`config.mk`:
```
export PLATFORM = asap7
export DESIGN_NAME = matrix_keypad_scanner
export DESIGN_NICKNAME = d
export VERILOG_FILES = /design/src/rtl/matrix_keypad_scanner.sv
export SDC_FILE = /design/constraint.sdc
export NUM_CORES = 1
export LEC_CHECK = 0
export BUFFER_PORTS_ARGS = -buffer_cell BUFx4_ASAP7_75t_R
export CORE_MARGIN = 0.5
export CORE_UTILIZATION = 64
export CORNER = BC
export DETAILED_ROUTE_END_ITERATION = 7
export GPL_TIMING_DRIVEN = 0
export PLACE_DENSITY_LB_ADDON = 0.3
export SYNTH_ARGS = -nofsm -noshare
export SYNTH_HDL_FRONTEND = slang
export SYNTH_SLANG_ARGS = --single-unit
```
`constraint.sdc`:
```
# times in ps, capacitances in fF
create_clock -name clock -period 370 [get_ports clock]
set_clock_uncertainty 15 [all_clocks]
set_input_delay 0 -clock clock [delete_from_list [all_inputs] [get_ports clock]]
set_output_delay 0 -clock clock [all_outputs]
set_load 2 [all_outputs]
```
`src/rtl/matrix_keypad_scanner.sv`:
```
// Matrix keypad scanner: idle wake-up, column sweep, per-sweep debounce,
// valid/ready code output with sticky overrun flag.
// Optional auto-repeat while a key is held: define KEYPAD_AUTO_REPEAT_EN.
module matrix_keypad_scanner #(
  parameter int unsigned ROWS          = 4,
  parameter int unsigned COLS          = 4,
  parameter int unsigned DWELL         = 4,
  parameter int unsigned DEBOUNCE      = 3,
  parameter int unsigned REPEAT_SWEEPS = 32,
  localparam int unsigned CODE_W       = $clog2(ROWS * COLS)
) (
  input  logic              clock,
  input  logic              reset,
  input  logic [ROWS-1:0]   row,
  output logic [COLS-1:0]   col,
  output logic [CODE_W-1:0] code,
  output logic              code_valid,
  input  logic              code_ready,
  output logic              key_down,
  output logic              multi,
  output logic              overrun
);

  localparam int unsigned CW = $clog2(COLS);
  localparam int unsigned DW = $clog2(DWELL);
  localparam int unsigned NW = $clog2(DEBOUNCE + 1);

  typedef enum logic [1:0] {StIdle, StScan, StHeld} state_e;
  typedef enum logic [1:0] {ResNone, ResOne, ResMulti} res_e;

  state_e            state_q;
  logic [COLS-1:0]   col_q;
  logic [CW-1:0]     col_idx_q;
  logic [DW-1:0]     dwell_q;
  logic [1:0]        hits_q;       // row bits seen so far this sweep, saturating at 2
  logic [CODE_W-1:0] key_q;
  logic              res_valid_q;  // one-cycle pulse: a sweep result is ready to process
  res_e              res_kind_q, prev_kind_q;
  logic [CODE_W-1:0] res_key_q, prev_key_q;
  logic [NW-1:0]     cnt_q, none_q;
  logic [CODE_W-1:0] code_q;
  logic              code_valid_q, key_down_q, multi_q, overrun_q;

  logic [1:0]        row_hits, hits_next;
  logic [2:0]        tot;
  logic [CODE_W-1:0] row_key;
  logic              sample, last_col, one_same, enter_held, exit_idle, rep_hit, emit;
  logic [NW-1:0]     cnt_next, none_next;

  // Accumulate row hits for the column being sampled
  always_comb begin
    row_hits = 2'd0;
    row_key  = key_q;
    for (int r = 0; r < ROWS; r++) begin
      if (row[r]) begin
        if (row_hits != 2'd2) row_hits = row_hits + 2'd1;
        row_key = CODE_W'(r * COLS) + CODE_W'(col_idx_q);
      end
    end
    tot       = {1'b0, hits_q} + {1'b0, row_hits};
    hits_next = (tot >= 3'd2) ? 2'd2 : tot[1:0];
  end

  // Debounce bookkeeping for the sweep result being processed this cycle
  always_comb begin
    sample     = (dwell_q == DW'(DWELL - 1));
    last_col   = (col_idx_q == CW'(COLS - 1));
    one_same   = (res_kind_q == ResOne) && (prev_kind_q == ResOne) && (res_key_q == prev_key_q);
    cnt_next   = (res_kind_q == ResOne) ? (one_same ? cnt_q + 1'b1 : NW'(1)) : '0;
    none_next  = (res_kind_q == ResNone) ? none_q + 1'b1 : '0;
    enter_held = res_valid_q && (state_q == StScan) && (cnt_next == NW'(DEBOUNCE));
    exit_idle  = res_valid_q && (state_q != StIdle) && (none_next == NW'(DEBOUNCE));
    emit       = enter_held || rep_hit;
  end

`ifdef KEYPAD_AUTO_REPEAT_EN
  localparam int unsigned RW = $clog2(REPEAT_SWEEPS + 1);
  logic [RW-1:0]     rep_q, rep_next;
  logic [CODE_W-1:0] held_key_q;

  // Count consecutive sweeps that still see the held key
  always_comb begin
    rep_next = ((res_kind_q == ResOne) && (res_key_q == held_key_q)) ? rep_q + 1'b1 : '0;
    rep_hit  = res_valid_q && (state_q == StHeld) && (rep_next == RW'(REPEAT_SWEEPS));
  end

  // Repeat counter and the key it is tracking
  always_ff @(posedge clock) begin
    if (reset) begin
      rep_q      <= '0;
      held_key_q <= '0;
    end else if (enter_held) begin
      rep_q      <= '0;
      held_key_q <= res_key_q;
    end else if (res_valid_q && (state_q == StHeld)) begin
      rep_q <= rep_hit ? '0 : rep_next;
    end
  end
`else
  assign rep_hit = 1'b0;
`endif

  // Main FSM: sweep timing, debounce, output handshake
  always_ff @(posedge clock) begin
    if (reset) begin
      state_q      <= StIdle;
      col_q        <= '1;
      col_idx_q    <= '0;
      dwell_q      <= '0;
      hits_q       <= '0;
      key_q        <= '0;
      res_valid_q  <= 1'b0;
      res_kind_q   <= ResNone;
      res_key_q    <= '0;
      prev_kind_q  <= ResNone;
      prev_key_q   <= '0;
      cnt_q        <= '0;
      none_q       <= '0;
      code_q       <= '0;
      code_valid_q <= 1'b0;
      key_down_q   <= 1'b0;
      multi_q      <= 1'b0;
      overrun_q    <= 1'b0;
    end else begin
      multi_q     <= 1'b0;
      res_valid_q <= 1'b0;

      // A pending untransferred code wins over a new one
      if (emit) begin
        if (code_valid_q && !code_ready) begin
          overrun_q <= 1'b1;
        end else begin
          code_q       <= res_key_q;
          code_valid_q <= 1'b1;
        end
      end else if (code_valid_q && code_ready) begin
        code_valid_q <= 1'b0;
      end

      case (state_q)
        StIdle: begin
          col_q <= '1;
          if (|row) begin
            state_q     <= StScan;
            col_q       <= COLS'(1);
            col_idx_q   <= '0;
            dwell_q     <= '0;
            hits_q      <= '0;
            cnt_q       <= '0;
            none_q      <= '0;
            prev_kind_q <= ResNone;
          end
        end
        default: begin
          if (sample) begin
            dwell_q <= '0;
            if (last_col) begin
              col_idx_q   <= '0;
              col_q       <= COLS'(1);
              hits_q      <= '0;
              res_valid_q <= 1'b1;
              res_key_q   <= row_key;
              res_kind_q  <= (hits_next == 2'd0) ? ResNone :
                             (hits_next == 2'd1) ? ResOne : ResMulti;
              multi_q     <= (hits_next == 2'd2);
            end else begin
              col_idx_q <= col_idx_q + 1'b1;
              col_q     <= COLS'(1) << (col_idx_q + 1'b1);
              hits_q    <= hits_next;
              key_q     <= row_key;
            end
          end else begin
            dwell_q <= dwell_q + 1'b1;
          end

          if (res_valid_q) begin
            prev_kind_q <= res_kind_q;
            prev_key_q  <= res_key_q;
            none_q      <= none_next;
            if (state_q == StScan) cnt_q <= cnt_next;
            if (enter_held) begin
              state_q    <= StHeld;
              key_down_q <= 1'b1;
            end else if (exit_idle) begin
              state_q    <= StIdle;
              col_q      <= '1;
              key_down_q <= 1'b0;
            end
          end
        end
      endcase
    end
  end

  assign col        = col_q;
  assign code       = code_q;
  assign code_valid = code_valid_q;
  assign key_down   = key_down_q;
  assign multi      = multi_q;
  assign overrun    = overrun_q;

endmodule

```
## Word-level counts from Yosys, hierarchy flattened

Index checks and enable logic that the tools add are counted.

| word-level totals | value |
|---|---|
| bits in registers | 41 |
| input port bits | 7 |
| output and inout bits | 12 |
| logic and storage cells | 134 |

| cells by class | value |
|---|---|
| add/sub/neg operators | 11 |
| magnitude comparators | 1 |
| equality and inequality tests | 15 |
| shift-type cells | 1 |
| muxes and demuxes | 51 |
| bitwise gates (word level) | 4 |
| reduce and logical (&&, ||, !) cells | 33 |

Operator list:

| cell | count |
|---|---|
| 2-bit 2-to-1 mux | 33 |
| 4-bit 2-to-1 mux | 11 |
| 3-bit AND reduction | 5 |
| 2-bit by 1-bit adder with 2-bit output (second input constant) | 7 |
| 2-bit AND reduction | 6 |
| 2-bit nonzero test | 6 |
| 2-bit equality test (second input constant) | 5 |
| 2-bit inequality test (second input constant) | 5 |
| 2-bit by 1-bit equality test with 1-bit output (second input constant) | 4 |
| 1-bit logical AND | 8 |
| 4-bit OR reduction | 2 |
| 1-bit 2-to-1 mux | 7 |
| 2-bit logical NOT | 3 |
| 3-bit by 2-bit adder with 4-bit output (first input constant) | 1 |
| 3-bit by 3-bit adder with 4-bit output (first input constant) | 1 |
| 4-bit by 2-bit adder with 4-bit output (first input constant) | 1 |
| 4-bit equality test | 1 |
| 1-bit NOT | 4 |
| 1-bit by 2-bit << shifter with 4-bit output (first input constant) | 1 |
| 2-bit by 2-bit adder with 3-bit output | 1 |
| 3-bit by 2-bit greater-or-equal comparator with 1-bit output (second input constant) | 1 |
| 3-bit nonzero test | 1 |
| 3-bit OR reduction | 1 |
| 1-bit logical NOT | 1 |

## Logic depth before layout (Yosys ltp)

Gate-level depths: netlist of the first run.

| logic depth | value |
|---|---|
| depth in word-level cells | 16 |
| gate-level depth with buffers | 7 |
| mapped depth without buffers | 5 |

## Worst setup path after synthesis of the first run

OpenSTA, ideal clock, no wires.

| path | value |
|---|---|
| path type | register to register |
| start point | register res_key_q[1] |
| end point | register key_down_q, in the netlist key_down |
| setup time | 15.1 ps |
| data arrival time | 178.4 ps |
| required time | 339.9 ps |
| slack | 161.5 ps |
| cell stages (with the launch flop) | 7 |
| buffers on the path | 1 |
| period minus slack after synthesis | 208.5 ps |
| path through | DFFHQNx1 > XOR2x2 > AO221x1 > OR5x1 > BUFx3 > NOR2x1 > OA21x2 |

| on the way | value |
|---|---|
| word-level cells in the longest chain between the ends | 8 |
| elaborated cells on any way between the ends | 9 |
| classes of those cells | eq/ne: 2; mux: 3; reduce/logical: 4 |

RTL lines:

| item | RTL line | RTL |
|---|---|---|
| start, declared | 39 | `logic [CODE_W-1:0] res_key_q, prev_key_q;` |
| start signal, assigned | 162 | `res_key_q <= row_key;` |
| 4-bit equality test * | 68 | `one_same = (res_kind_q == ResOne) && (prev_kind_q == ResOne) && (res_key_q == prev_key_q);` |
| 1-bit logical AND * | 68 |  |
| 2-bit 2-to-1 mux * (2 in a row) | 69 | `cnt_next = (res_kind_q == ResOne) ? (one_same ? cnt_q + 1'b1 : NW'(1)) : '0;` |
| 2-bit equality test * | 71 | `enter_held = res_valid_q && (state_q == StScan) && (cnt_next == NW'(DEBOUNCE));` |
| 1-bit logical AND * | 71 |  |
| 2-bit nonzero test (no line) | - |  |
| 3-bit AND reduction (no line) | - |  |
| end signal, assigned | 121 | `key_down_q <= 1'b0;` |
| end signal, assigned | 183 | `key_down_q <= 1'b1;` |
| end signal, assigned | 187 | `key_down_q <= 1'b0;` |
| end, declared | 42 | `logic code_valid_q, key_down_q, multi_q, overrun_q;` |

Mark *: on every way between the ends. The rest lies on a longest branch, timed or not.
A chain may end at the register's enable or synchronous reset.

## Final worst setup path of the first run

| path | value |
|---|---|
| start point | register res_key_q[1] |
| end point | register code_q[2], in the netlist code[2] |

| on the way | value |
|---|---|
| word-level cells in the longest chain between the ends | 7 |

RTL lines:

| item | RTL line | RTL |
|---|---|---|
| 4-bit equality test | 68 |  |
| 1-bit logical AND | 68 |  |
| 2-bit 2-to-1 mux (2 in a row) | 69 |  |
| 2-bit equality test | 71 |  |
| 1-bit logical AND | 71 |  |
| 2-bit AND reduction (no line) | - |  |
| end signal, assigned | 133 | `code_q <= res_key_q;` |
| end, declared | 41 | `logic [CODE_W-1:0] code_q;` |

Every way passes these cells.

==> results of run 1 <==
registers in the layout, summed over array words and instances, names as in the netlist, 2 cells and up:
register and cells:
cnt_q 2, code 4, col 4, col_idx_q 2
dwell_q 2, hits_q 2, key_q 4, none_q 2
prev_key_q 4, prev_kind_q 2, res_key_q 4, res_kind_q 2
state_q 2
tightest hold or removal path: cells and delay by family:
kind / cells / cell delay [ps]
AO/OA/AOI/OAI: 1 / 6
buffers and inverters: 2 / 32
AND/OR/NAND/NOR: 2 / 32
through the flow:
step           worst slack, ps  cell area, µm²
5_1_grt                    149            34.8
2_1_floorplan              162            30.2
6_report                   153            34.8
3_3_place_gp               153            33.4
3_5_place_dp               152            33.4
4_1_cts                    154            34.8
where the power goes:
group          total [W]  switching [W]  internal (W)
clock network  0.0000812      0.0000530     0.0000283
logic          0.0000332      0.0000176     0.0000156
registers       0.000170     0.00000149      0.000168
final cells by class:
type	instances	area, µm²
Multi-Input combinational cell	148	15.5
Sequential cell	41	12.0
Timing Repair Buffer	28	2.54
Fill cell	247	11.2
Clock buffer	7	0.554
Tap cell	50	1.46
Buffer	13	0.962
Inverter	41	1.79
Yosys cell counts:
cell,n,area (µm²)
INVx1,41,1.79
AND2x2,10,0.875
AO211x2,1,0.233
NOR2x1,16,1.40
DFFHQNx1,41,12.0
OA33x2,1,0.146
AOI21x1,8,0.933
OR3x1,18,1.57
OR4x1,3,0.306
OAI22x1,5,0.729
AO221x1,1,0.146
XOR2x2,2,0.321
OR2x2,5,0.437
OA211x2,12,1.40
MAJx2,1,0.131
BUFx3,1,0.0875
OA21x2,19,1.94
AOI221x1,4,0.816
AO21x1,13,1.14
AND5x1,1,0.117
XNOR2x2,1,0.160
NAND2x1,15,1.31
OR3x2,1,0.102
OR5x1,3,0.350
BUFx2,12,0.875
AND3x1,3,0.262
NOR3x1,2,0.321
OAI21x1,3,0.350
layer usage:
layer | track usage [%] | up-vias | share of wire (%) | routed length, µm
M1 | - | 884 | - | -
M2 | 24.5 | 1136 | 39 | 187
M3 | 22.3 | 81 | 52 | 246
M4 | 3.29 | 14 | 6.7 | 32
M5 | 2.80 | 0 | 1.9 | 9
M6 | 0 | 0 | 0 | 0
M7 | 0 | - | 0 | 0
worst paths after layout:
check                 endpoint  depth (start not counted)
setup / recovery       code[2]                          6
hold / removal    res_key_q[3]                          5
setup reg to reg       code[2]                          6
hold reg to reg        overrun                          1
logic make-up (layout without fill, tap and decap cells):
logic type / after synthesis / count (layout) / synth area share, %
AOI/OAI and AO/OA: 67 / 67 / 25.9
xor gates and xnor gates: 3 / 3 / 1.59
adders and majority gates: 1 / 1 / 0.434
buffers and inverters: 54 / 89 / 9.12
DFF: 41 / 41 / 39.6
and+or+nand+nor: 77 / 77 / 23.4
==> results_dict.tcl, run 1 <==
set metrics [dict create \
    hold_class "input pin to register" \
    grt_max_degree 12 \
    firstDrtPassIters 2 \
    htreeDepth 2 \
    path_clk_slew_ps 27 \
    vias 2115 \
    drive_gt1_share_pct 36.3 \
    worstMarginPinSlew_ps 49.6 \
    hold_start "row[1]" \
    rrSetupSlack_ps 153 \
    period_share_pct 58.7 \
    syn-num-nets 250 \
    die-height_um 7.87 \
    cts_root_buf "BUFx2" \
    path_cells "XOR2x2 > AO221x1 > OR5x1 > BUFx3 > OR3x2 > AOI221x1" \
    cap_viol_max_count 0 \
    yosysSeqAreaShare_pct 39.6 \
    hpwl_um 350 \
    fmaxAchievable_mhz 4600 \
    drc 0 \
    post_synth_num_cell_types 28 \
    cp-end-kind "register" \
    clock_latency_ps 39 \
    crit_required_ps 382 \
    final-hold-violation-count 0 \
    cp_top_family "simple AND/OR/NAND/NOR gates" \
    cp_slowest_stage_delay_ps 51 \
    startpoint "res_key_q[1]" \
    period_minus_slack_ps 217 \
    antennaDiodeCount 0 \
    finalMaxSlewViolations 0 \
    max-slew-margin-rel_pct 84.5 \
    gr-total-overflow 0 \
    numClockSinks 41 \
    wirelength_um 477 \
    num-nets-final 285 \
    grt_pass1_vias 1971 \
    die_area_um2 61.9 \
    leakage_nw 21.9 \
    power_density_nw_per_um2 8170 \
    yosys_warnings 1 \
    whs_ps 2.55 \
    post_cts_resized 0 \
    stdcell_count 328 \
    netlist_instances 243 \
    tritoncts "built" \
    rsz0062_at_grt "no" \
    tns_ps 0 \
    routabilityCongestion 0.499 \
    row_count 25 \
    final_cell_mix "INVx1, DFFHQNx1, BUFx2" \
    setup_viol_count_final 0 \
    routed_via_density 6.45 \
    arrival_ps 229 \
    ant_nets 0 \
    cp_num_buf_inv 1 \
    crit_type "register to register" \
    grt_pass1_wl_um 836 \
    r2r-start "res_key_q[1]" \
    status "finished, final reports clean" \
    fin_util_pct 75.7 \
    total_power_w 0.000284 \
    io_pins 19 \
    fp.coreArea_um2 45.9 \
    cts_made_buffers 5 \
    areaGrowthSynthToFinish_pct 15.1 \
    peakVddDrop_v 0.00214 \
    die_w_um 7.87 \
    start_util_pct 65.8 \
    start_kind "register" \
    cp_max_fo 7 \
    grtUsageTotal_pct 10.9 \
    ys_ff_latch 41 \
    wl_per_cell_um 1.45 \
    cts_buffer_depth 2 \
    synth_area_per_cell_um2 0.124 \
    io_buffers 17 \
    first_iter_violations 23 \
    synth.cell_area_um2 30.2 \
    postCtsSetupBuffers 0 \
    slowest_stage "DFFHQNx1" \
    postCtsHoldBufs 11 \
    dpl.cell_count 310 \
]
Power figures use the tool's default switching activity.
==> inputs of run 2 (changes only) <==
--- a/config.mk
+++ b/config.mk
@@ -5,9 +5,10 @@
 export SDC_FILE = /design/constraint.sdc
 export NUM_CORES = 1
 export LEC_CHECK = 0
+export ABC_AREA = 1
 export BUFFER_PORTS_ARGS = -buffer_cell BUFx4_ASAP7_75t_R
 export CORE_MARGIN = 0.5
-export CORE_UTILIZATION = 64
+export CORE_UTILIZATION = 54
 export CORNER = BC
 export DETAILED_ROUTE_END_ITERATION = 7
 export GPL_TIMING_DRIVEN = 0
==> constraint.sdc (replaced) <==
# times in ps, capacitances in fF
create_clock -name clock -period 190 [get_ports clock]
set_clock_uncertainty 15 [all_clocks]
set_input_delay 0 -clock clock [delete_from_list [all_inputs] [get_ports clock]]
set_output_delay 0 -clock clock [all_outputs]
set_load 2 [all_outputs]
==> run 2 against run 1 <==
Against the previous run: the run now ends with negative setup slack unresolved; register-to-register slack got worse by 160 ps; total power rose by 120%; first-iteration DRC count fell by 13%; global-route usage fell by 1.9 points; clock power rose to 2.9 times the previous value; maximum frequency rose by 11%.
==> results_dict.tcl, run 2 <==
set metrics [dict create \
    status "finished with violations" \
    violations "negative setup slack" \
    numClockSinks 41 \
    crit_required_ps 205 \
    ant_nets 0 \
    synth_async_sr_flop_share_pct 0 \
    cp_max_fo 4 \
    htreeDepth 2 \
    start_util_pct 56.5 \
    yosysSeqAreaShare_pct 38.9 \
    final_area_um2 37.4 \
    final_cell_mix "DFFHQNx1, INVx1, BUFx2" \
    reg2reg_to "overrun" \
    hold_end "res_key_q[2]" \
    hold_start "row[3]" \
    cts_root_buf "BUFx2" \
    r2r_cells 10 \
    cp_slowest_stage_delay_ps 47 \
    crit_top_cell "NOR2x2" \
    clock_latency_ps 41 \
    tritoncts "built" \
    grt_max_degree 14 \
    path_cells "INVx3 > NOR2x2 > INVx3 > NOR2x2 > NAND3x1 > OAI21x1 > NOR2x2 > BUFx3 > NAND2x1 > AOI21x1" \
    final-hold-violation-count 0 \
    routabilityCongestion 0.521 \
    wirelength_um 459 \
    period_minus_slack_ps 197 \
    grt_pass1_wl_um 797 \
    dpl-instance-area_um2 34.0 \
    yosys_warnings 1 \
    grtUsageTotal_pct 9.02 \
    slowest_stage "DFFHQNx1" \
    drc 0 \
    die-height_um 8.54 \
    wl_per_cell_um 1.31 \
    routed_via_density 5.76 \
    firstDrtPassIters 2 \
    fp.coreArea_um2 54.3 \
    synth.cell_area_um2 30.7 \
    fin_util_pct 68.8 \
    row_count 27 \
    cts_buffer_depth 2 \
    synth_flop_cell "DFFHQNx1" \
    setup_viol_count_final 13 \
    synthTopCellsByCount "DFFHQNx1, INVx1, NAND2x1" \
    cts_made_buffers 5 \
    areaGrowthSynthToFinish_pct 21.6 \
    r2r-start "res_kind_q[1]" \
    io_buffers 17 \
    cp-end-kind "register" \
    hpwl_um 340 \
    finalMaxSlewViolations 0 \
    peakVddDrop_v 0.00533 \
    hold_depth 5 \
    power_density_nw_per_um2 16800 \
    gr-total-overflow 0 \
    synth_area_per_cell_um2 0.126 \
    max-slew-margin-rel_pct 86.5 \
    rsz0062_at_grt "yes" \
    hold_class "input pin to register" \
    ys_ff_latch 41 \
    crit_type "register to register" \
    synthTopCellsByArea "DFFHQNx1, NOR2x2, NAND2x1" \
    drive_gt1_share_pct 41.2 \
    io_pins 19 \
    arrival_ps 212 \
    netlist_instances 243 \
    vias 2016 \
    period_share_pct 103 \
    cap_viol_max_count 0 \
    path_clk_slew_ps 29 \
    start_kind "register" \
    synth_top_area_share_pct 38.9 \
    worstMarginPinSlew_ps 43.1 \
    die_w_um 8.54 \
    fmaxAchievable_mhz 5090 \
    num-nets-final 302 \
    syn-num-nets 250 \
    final_common_cell "DFFHQNx1" \
    antennaDiodeCount 0 \
    layout_setup_ws_ps -6.64 \
    grt_pass1_vias 1915 \
    first_iter_violations 20 \
    die_area_um2 73.0 \
    post_synth_num_cell_types 28 \
    nFillCells 290 \
    leakage_nw 25.0 \
    rrSetupSlack_ps -7 \
    synth_area_leader_cell "DFFHQNx1" \
]
## run 2: cell count changes after synthesis, moves of 6 or more
cell     before  now
NAND2x1      15   21
OR3x1        18    0
OAI21x1       3   12
OA21x2       19    8
BUFx2        12    2
NOR2x2        0   14
## run 2: how the worst max path moves through the flow
stage | startpoint | end | slack (ps)
2_1_floorplan | res_kind_q[1] | code[2] | -9
4_1_cts | prev_key_q[0] | code[1] | -6
6_report | res_kind_q[1] | overrun | -7
3_3_place_gp | res_kind_q[1] | code[0] | -19
3_5_place_dp | res_kind_q[1] | code[0] | -20
5_1_grt | res_key_q[3] | code[1] | -14
## run 2: cells by family after synthesis
logic type / after synthesis / synth area share (%)
adders and majority gates: 1 / 0.427
xor gates and xnor gates: 6 / 3.13
AOI/OAI and AO/OA: 57 / 20.2
DFF: 41 / 38.9
buffers and inverters: 52 / 8.31
and+or+nand+nor: 86 / 29.0
## run 2: worst max-delay path: cells and delay by family, from the launching register on
family	cells	cell delay (ps)
and+or+nand+nor	5	60
DFF	1	47
buffers and inverters	3	37
AOI/OAI and AO/OA	2	25
## run 2: layer usage
| layer | routed length (µm) | track usage [%] | up-vias | part of all wire, % |
|---|---|---|---|---|
| M3 | 234 | 18.2 | 54 | 51 |
| M6 | 0 | 0 | 0 | 0 |
| M2 | 192 | 20.5 | 1078 | 42 |
| M1 | - | - | 871 | - |
| M5 | 8 | 2.54 | 0 | 1.7 |
| M4 | 24 | 2.49 | 13 | 5.2 |
| M7 | 0 | 0 | - | 0 |
## run 2: power breakdown
| part | switching, W | internal, W |
|---|---|---|
| Clock | 0.000116 | 0.000121 |
| Combinational | 0.0000340 | 0.0000270 |
| Sequential | 0.00000309 | 0.000327 |
## run 2: final cells by class
class	count	area, µm²	share of cell area (%)
Buffer	4	0.321	0.858
Clock buffer	7	0.919	2.46
Clock inverter	1	0.0729	0.195
Inverter	48	2.25	6.01
Multi-Input combinational cell	150	16.3	43.5
Sequential cell	41	12.0	32.0
Tap cell	54	1.57	4.21
Timing Repair Buffer	45	4.01	10.7
## run 2: per-stage QoR
stage          total power (W)  TNS [ps]  hold slack, ps  std cells  worst slack, ps
3_3_place_gp          0.000397      -112            1.73        314            -19.0
5_1_grt               0.000643      -158           0.122        350            -13.9
3_5_place_dp          0.000398      -120            2.21        314            -20.0
2_1_floorplan         0.000385     -37.3           -1.38        243            -9.33
4_1_cts               0.000630     -38.7            1.60        348            -6.40
6_report              0.000628     -54.5            3.23        350            -6.64
## run 2: timing repair
action,CTS,global route
endpoints found under the setup margin,16,18
endpoints found under the hold margin,26,0
setup buffers,10,2
pin swaps,3,4
hold buffers,16,0
gates resized for setup,2,0
==> inputs of run 3 (changes only) <==
--- a/config.mk
+++ b/config.mk
@@ -8,7 +8,7 @@
 export ABC_AREA = 1
 export BUFFER_PORTS_ARGS = -buffer_cell BUFx4_ASAP7_75t_R
 export CORE_MARGIN = 0.5
-export CORE_UTILIZATION = 54
+export CORE_UTILIZATION = 64
 export CORNER = BC
 export DETAILED_ROUTE_END_ITERATION = 7
 export GPL_TIMING_DRIVEN = 0
==> constraint.sdc (replaced) <==
# times in ps, capacitances in fF
create_clock -name clock -period 230 [get_ports clock]
set_clock_uncertainty 15 [all_clocks]
set_input_delay 0 -clock clock [delete_from_list [all_inputs] [get_ports clock]]
set_output_delay 0 -clock clock [all_outputs]
set_load 2 [all_outputs]
==> run 3 against run 2 <==
Against the previous run: the flow finishes with violations (negative hold slack); via count down 1.7%; count of clock-buffer cells in the layout unchanged; final cell count down 4.6%; clock power down 41%; flip-flop and latch count unchanged; global-route usage up 0.56 points; total power down 26%; critical path depth up 1; first-iteration DRC count down 40%; non-clock buffer count down 12; maximum frequency down 5.3%; die area down 14%.
==> results_dict.tcl, run 3 (synthesis gave the netlist of run 2 again) <==
set metrics [dict create \
    status "finished with violations" \
    violations "negative hold slack" \
    period_minus_slack_ps 208 \
    path_clk_slew_ps 29 \
    wl_per_cell_um 1.29 \
    crit_top_cell "NOR2x2" \
    drc 0 \
    cp_max_fo 5 \
    start_kind "register" \
    path_cells "INVx3 > NOR2x2 > INVx3 > NOR2x2 > INVx2 > NOR2x2 > NAND2x2 > NOR2x2 > NAND2x2 > NOR2x1 > NOR2x2" \
    routed_via_density 5.93 \
    worst-path-stages 11 \
    io_pins 19 \
    layout_setup_ws_ps 22.3 \
    wl_m4_um 25 \
    tritoncts "built" \
    cp_num_buf_inv 3 \
    fmaxAchievable_mhz 4810 \
    antennaDiodeCount 0 \
    row_count 25 \
    first_iter_violations 12 \
    htreeDepth 2 \
    cp-end-kind "register" \
    pre_cts_slack_ps 20.6 \
    wl_m3_um 222 \
    crit_type "register to register" \
    wirelength_um 430 \
    cts_root_buf "BUFx2" \
    die_area_um2 62.9 \
    hold_class "input pin to register" \
    fin_util_pct 77.1 \
    ant_nets 0 \
    setup_viol_count_final 0 \
    io_buffers 17 \
    die-height_um 7.93 \
    hpwl_um 327 \
    leakage_nw 22.8 \
    routabilityCongestion 0.495 \
    power_density_nw_per_um2 12900 \
    wl_m2_um 174 \
    clock_latency_ps 40 \
    r2r_cells 11 \
    cp_slowest_stage_delay_ps 50 \
    gr-total-overflow 0 \
    areaGrowthSynthToFinish_pct 16.2 \
    whs_ps -0.408 \
    peakVddDrop_v 0.00339 \
    numClockSinks 41 \
    grtUsageTotal_pct 9.58 \
    cap_viol_max_count 0 \
    period_share_pct 90.3 \
    slowest_stage "DFFHQNx1" \
    finalMaxSlewViolations 0 \
    final-hold-violation-count 1 \
    vias 1982 \
    worstMarginPinSlew_ps 62.8 \
    fp.coreArea_um2 46.3 \
    cts_buffer_depth 2 \
    rsz0062_at_grt "no" \
    dr.max_layer_used "M5" \
    drive_gt1_share_pct 38.0 \
    start_util_pct 66.4 \
    grt_max_degree 13 \
    tns_ps 0 \
    grt_pass1_wl_um 726 \
    grt_pass1_vias 1774 \
    die_w_um 7.93 \
    cts_made_buffers 5 \
    hold_depth 5 \
    crit_required_ps 246 \
    final_cell_mix "INVx1, DFFHQNx1, BUFx2" \
    arrival_ps 224 \
    cp_top_family "simple AND/OR/NAND/NOR gates" \
    firstDrtPassIters 2 \
    max-slew-margin-rel_pct 80.4 \
    num-nets-final 290 \
]
-- run 3: cell count changes in the layout (fill, tap and decap cells not counted) --
cell	before	now
BUFx24	1	0
INVx1	40	41
BUFx6f	1	0
BUFx3	13	2
INVx2	6	5
NOR2x2	15	14
BUFx2	23	24
NOR2x1	16	17
-- run 3: final timing paths --
kind / slack [ps] / start / endpoint
min reg2reg: 33 / code[3] / code[3]
max: 22 / res_kind_q[1] / code[2]
max reg2reg: 22 / res_kind_q[1] / code[2]
min: -0.4 / code_ready / code_valid
-- run 3: power breakdown --
group / switching, W / internal [W]
registers: 0.00000251 / 0.000270
clock network: 0.0000907 / 0.0000479
logic: 0.0000282 / 0.0000223
-- run 3: layout make-up --
| cell class | count | area, µm² |
|---|---|---|
| inverters | 48 | 2.23 |
| clock buffers | 7 | 0.554 |
| repair buffers | 33 | 2.90 |
| well taps | 50 | 1.46 |
| clock inverters | 1 | 0.0729 |
| multi-input cells | 150 | 16.2 |
| fillers | 244 | 10.6 |
| flip-flops and latches | 41 | 12.0 |
| plain buffers | 4 | 0.321 |
-- run 3: what timing repair did --
item	CTS	global route
hold endpoints to repair	26	0
gates resized for setup	0	0
hold buffers	16	0
setup buffers	0	0
-- run 3: metrics by stage --
stage	instance area (µm²)	std cells	power [W]
3_5_place_dp	33.9	310	0.000328
4_1_cts	35.7	334	0.000463
3_3_place_gp	33.9	310	0.000328
6_report	35.7	334	0.000462
5_1_grt	35.7	334	0.000472
2_1_floorplan	30.7	243	0.000318
-- run 3: per-layer routing --
layer | up-vias | track usage (%)
M1 | 847 | -
M2 | 1063 | 21.2
M3 | 60 | 19.6
M4 | 12 | 2.65
M5 | 0 | 2.84
M6 | 0 | 0
M7 | - | 0
-- run 3: worst min-delay path, delay by kind of cell --
family | cells | cell delay [ps]
buf+inv | 3 | 37
compound gates | 1 | 19
simple gates | 1 | 12
